$ cat src/rtl/decoder_3to8.sv
// Registered 3-to-8 line decoder: one-hot (or one-cold with ACTIVE_LOW=1)
// output word selected by a 3-bit binary index, one cycle of latency.
module decoder_3to8 #(
  parameter bit ACTIVE_LOW = 1'b0
) (
  input  logic       clk,
  input  logic       rst,
  input  logic [2:0] in,
  output logic [7:0] out
);

  localparam logic [7:0] RESET_VALUE = ACTIVE_LOW ? 8'hFF : 8'h00;

  function automatic logic [7:0] decode_onehot(input logic [2:0] sel);
    decode_onehot = 8'b0000_0001 << sel;
  endfunction

  logic [7:0] decode_s;
  logic [7:0] out_r;

  // Polarity-adjusted decode of the current select value.
  always_comb begin
    decode_s = RESET_VALUE;
    if (ACTIVE_LOW) begin
      decode_s = ~decode_onehot(in);
    end else begin
      decode_s = decode_onehot(in);
    end
  end

  // Output register; reset wins over any select change in the same cycle.
  always_ff @(posedge clk) begin
    if (rst) begin
      out_r <= RESET_VALUE;
    end else begin
      out_r <= decode_s;
    end
  end

  assign out = out_r;

endmodule

$ cat config.mk
export PLATFORM = ihp-sg13g2
export DESIGN_NAME = decoder_3to8
export DESIGN_NICKNAME = d
export VERILOG_FILES = /design/src/rtl/decoder_3to8.sv
export SDC_FILE = /design/constraint.sdc
export NUM_CORES = 1
export LEC_CHECK = 0
export BUFFER_PORTS_ARGS = -buffer_cell sg13g2_buf_2
export CAP_MARGIN = 10
export CORE_AREA = 22 22 85 88
export DETAILED_ROUTE_END_ITERATION = 6
export DIE_AREA = 0 0 107 110
export GPL_TIMING_DRIVEN = 0
export HOLD_SLACK_MARGIN = 0.1
export SLEW_MARGIN = 20
export SYNTH_ARGS = -nofsm -noshare
export SYNTH_HDL_FRONTEND = slang
export SYNTH_SLANG_ARGS = --single-unit
export TNS_END_PERCENT = 100
$ cat constraint.sdc
create_clock -name clk -period 0.8 [get_ports clk]
set_input_delay 0.04 -clock clk [delete_from_list [all_inputs] [get_ports clk]]
set_output_delay 0.04 -clock clk [all_outputs]
set_load 0.02 [all_outputs]
==> qor.txt <==
Starting DRT DRC Count: 20
CP Launch Type: input pin
Detailed-route vias per instance: 4.23
Final nets: 54
Fmax: 1470 MHz
CP endpoint kind: flop
Pins Over Slew Limit: 0
Pwr Density: 988 nW/µm²
Synth warn: 1
Main area contributors after synthesis: dfrbpq_1 (76%), nor3_1 (5.3%), nor2_1 (4.2%)
Fraction of layout cells with a size suffix above 1: 0.362
Largest register FFs: 8
Setup Fix Bufs, Post-CTS: 0
Int Power: 652 µW
Worst-path clk slew: 0.05 ns
CTS Buffer Depth: 2
Psw: 106 µW
Total GRT Usage: 0.0146
Routed length on Metal3: 418 µm
FF+latch count, synth: 8
Mapped cell area: 515 µm²
First-pass GRT wire length: 1580 µm
TritonCTS Buffers: 3
Initial antenna violation count: 0
Flop pwr share: 0.729
Pins over their fanout limit: 0
Area grow syn2layout: 48.9%
Leakage power: 205 nW
Die X: 107 µm
Via total after detailed routing: 199
Unrepaired setup endpoints after global routing: false
Seq/Total Area, Yosys: 0.761
Cell taking the most area after synthesis: dfrbpq_1
Antenna viol nets, final: 0
IO Port Bufs: 12
Seq. cell area: 392 µm²
Setup CP Type: in2reg
Cell Chain, Critical Path: dlygate4sd3_1 > buf_2 > nand2b_1 > nor3_1
Sink Count: 8
Worst Path Max Fanout: 5
Critical Path Max Stage Delay: 0.36 ns
Place WS: 0.335 ns
Endpoint, Worst Hold: out[4]
Max VDD drop: 0.00210 V
Area of the multi-input gates: 116 µm²
Slowest cell on the critical path: dlygate4sd3_1
Tcrit/Tclk final: 0.852
Top-area cell type share of the netlist area: 0.761
IO Pins: 13
Worst Hold Launch: in[0]
Setup_tns: 0 ns
Worst rel slew slack: 0.951
H-Tree Depth: 1
Non-filler cells, final: 47
DR WL Metal4: 0 µm
Drt first pass iters: 3
FP Rows: 17
Placed Cells incl. Taps: 40
Fin. Hold Viols: 0
Die height: 110 µm
Crit path time final: 0.682 ns
Tap Cells: 0
Unique masters post-synth: 9
Cts repair resizes: 0
Arrival time worst endpoint: 0.70 ns
DIE AREA: 11800 µm²
Worst-margin pin slew: 0.124 ns
DRT Wirelength: 1050 µm
Logic pwr share: 0.071
Mapped Cells: 21
GRT Residual Overflow: 0
Ant. Diodes: 0
Pin count of the biggest net entering global routing: 6
Clk root buf: buf_2
Core Footprint: 4040 µm²
Final setup margin: 0.118 ns
# fillers: 305
Switch share: 0.140
Clock network fraction of design power: 0.200
Outcome: finished, final reports clean
Synthesized area per cell: 24.5 µm²
Initial Utilization: 0.128
Hold path cells: 3
DRC viols: 0
Routed WL per cell: 22.4 µm
Max Cap Violations: 0
Vias in the first global route: 223
Setup-failing EPs final: 0
Metal2 wire length: 635 µm
CTS tree: done
Hold Crit Class: in2reg
Placer Congestion: 0.488
Critical Path RT: 0.81 ns
[layout make-up]
class	count	share of cell area
Sequential cell	8	0.511
Multi-Input combinational cell	12	0.151
Timing Repair Buffer	16	0.227
Clock buffer	3	0.0355
Tie cell	8	0.0757
[cells by family after synthesis]
logic type       after synthesis  share of synthesized area
DFF                            8                      0.761
and+or+nand+nor               12                      0.225
other                          1                     0.0141
[Yosys cell counts]
cell type	n
nor2_1	3
nand2_1	1
nor3_2	1
tiehi	1
nand2b_2	1
nand2b_1	2
nor4_1	1
nor3_1	3
dfrbpq_1	8
[per-layer routing]
layer | vias up | share of wire | track usage
Metal5 | - | 0 | 0
Metal4 | 0 | 0 | 0
Metal3 | 0 | 0.40 | 0.0178
Metal2 | 79 | 0.60 | 0.0433
Metal1 | 120 | - | -
[cell usage in the layout (no fill, tap or decap)]
master         netlist  final
nor3_2               1      1
nor3_1               3      3
buf_2                0     15
nand2b_2             1      1
nor2_1               3      3
dlygate4sd3_1        0      4
nor4_1               1      1
dfrbpq_1             8      8
nand2b_1             2      2
tiehi                1      8
nand2_1              1      1
[through the flow]
| stage | hold slack [ns] | util | instance area, µm² | power (mW) |
|---|---|---|---|---|
| 6_report | 0.403 | 0.190 | 767 | 0.758 |
| 5_1_grt | 0.410 | 0.190 | 767 | 0.782 |
| 4_1_cts | 0.399 | 0.190 | 767 | 0.764 |
| 3_5_place_dp | 0.199 | 0.167 | 675 | 0.602 |
| 3_3_place_gp | 0.193 | 0.167 | 675 | 0.600 |
| 2_1_floorplan | 0.0955 | - | 566 | 0.579 |
[critical path, delay by kind of cell]
| kind | cells | cell delay [ns] |
|---|---|---|
| simple gates | 2 | 0.19 |
| buf+inv | 2 | 0.46 |
[timing repair]
action	CTS	global route
hold buffers	4	0
hold endpoints to repair	8	0
endpoints found under the setup margin	0	0
[worst max-delay path by stage]
stage               start     end  slack (ns)  depth (start not counted)
global placement    in[1]  out[1]        0.36                          3
global route        in[1]  out[1]        0.08                          4
CTS                 in[1]  out[1]        0.11                          4
floorplan             rst  out[4]        0.47                          2
finish              in[1]  out[1]        0.12                          4
detailed placement  in[0]  out[3]        0.34                          3
[power groups by stage]
stage	Combinational [mW]	Clock [mW]	Sequential [mW]
2_1_floorplan	0.0132	0	0.566
4_1_cts	0.0542	0.158	0.552
5_1_grt	0.0595	0.170	0.552
3_3_place_gp	0.0407	0	0.560
6_report	0.0536	0.152	0.553
3_5_place_dp	0.0422	0	0.560
Power figures use the tool's default switching activity.
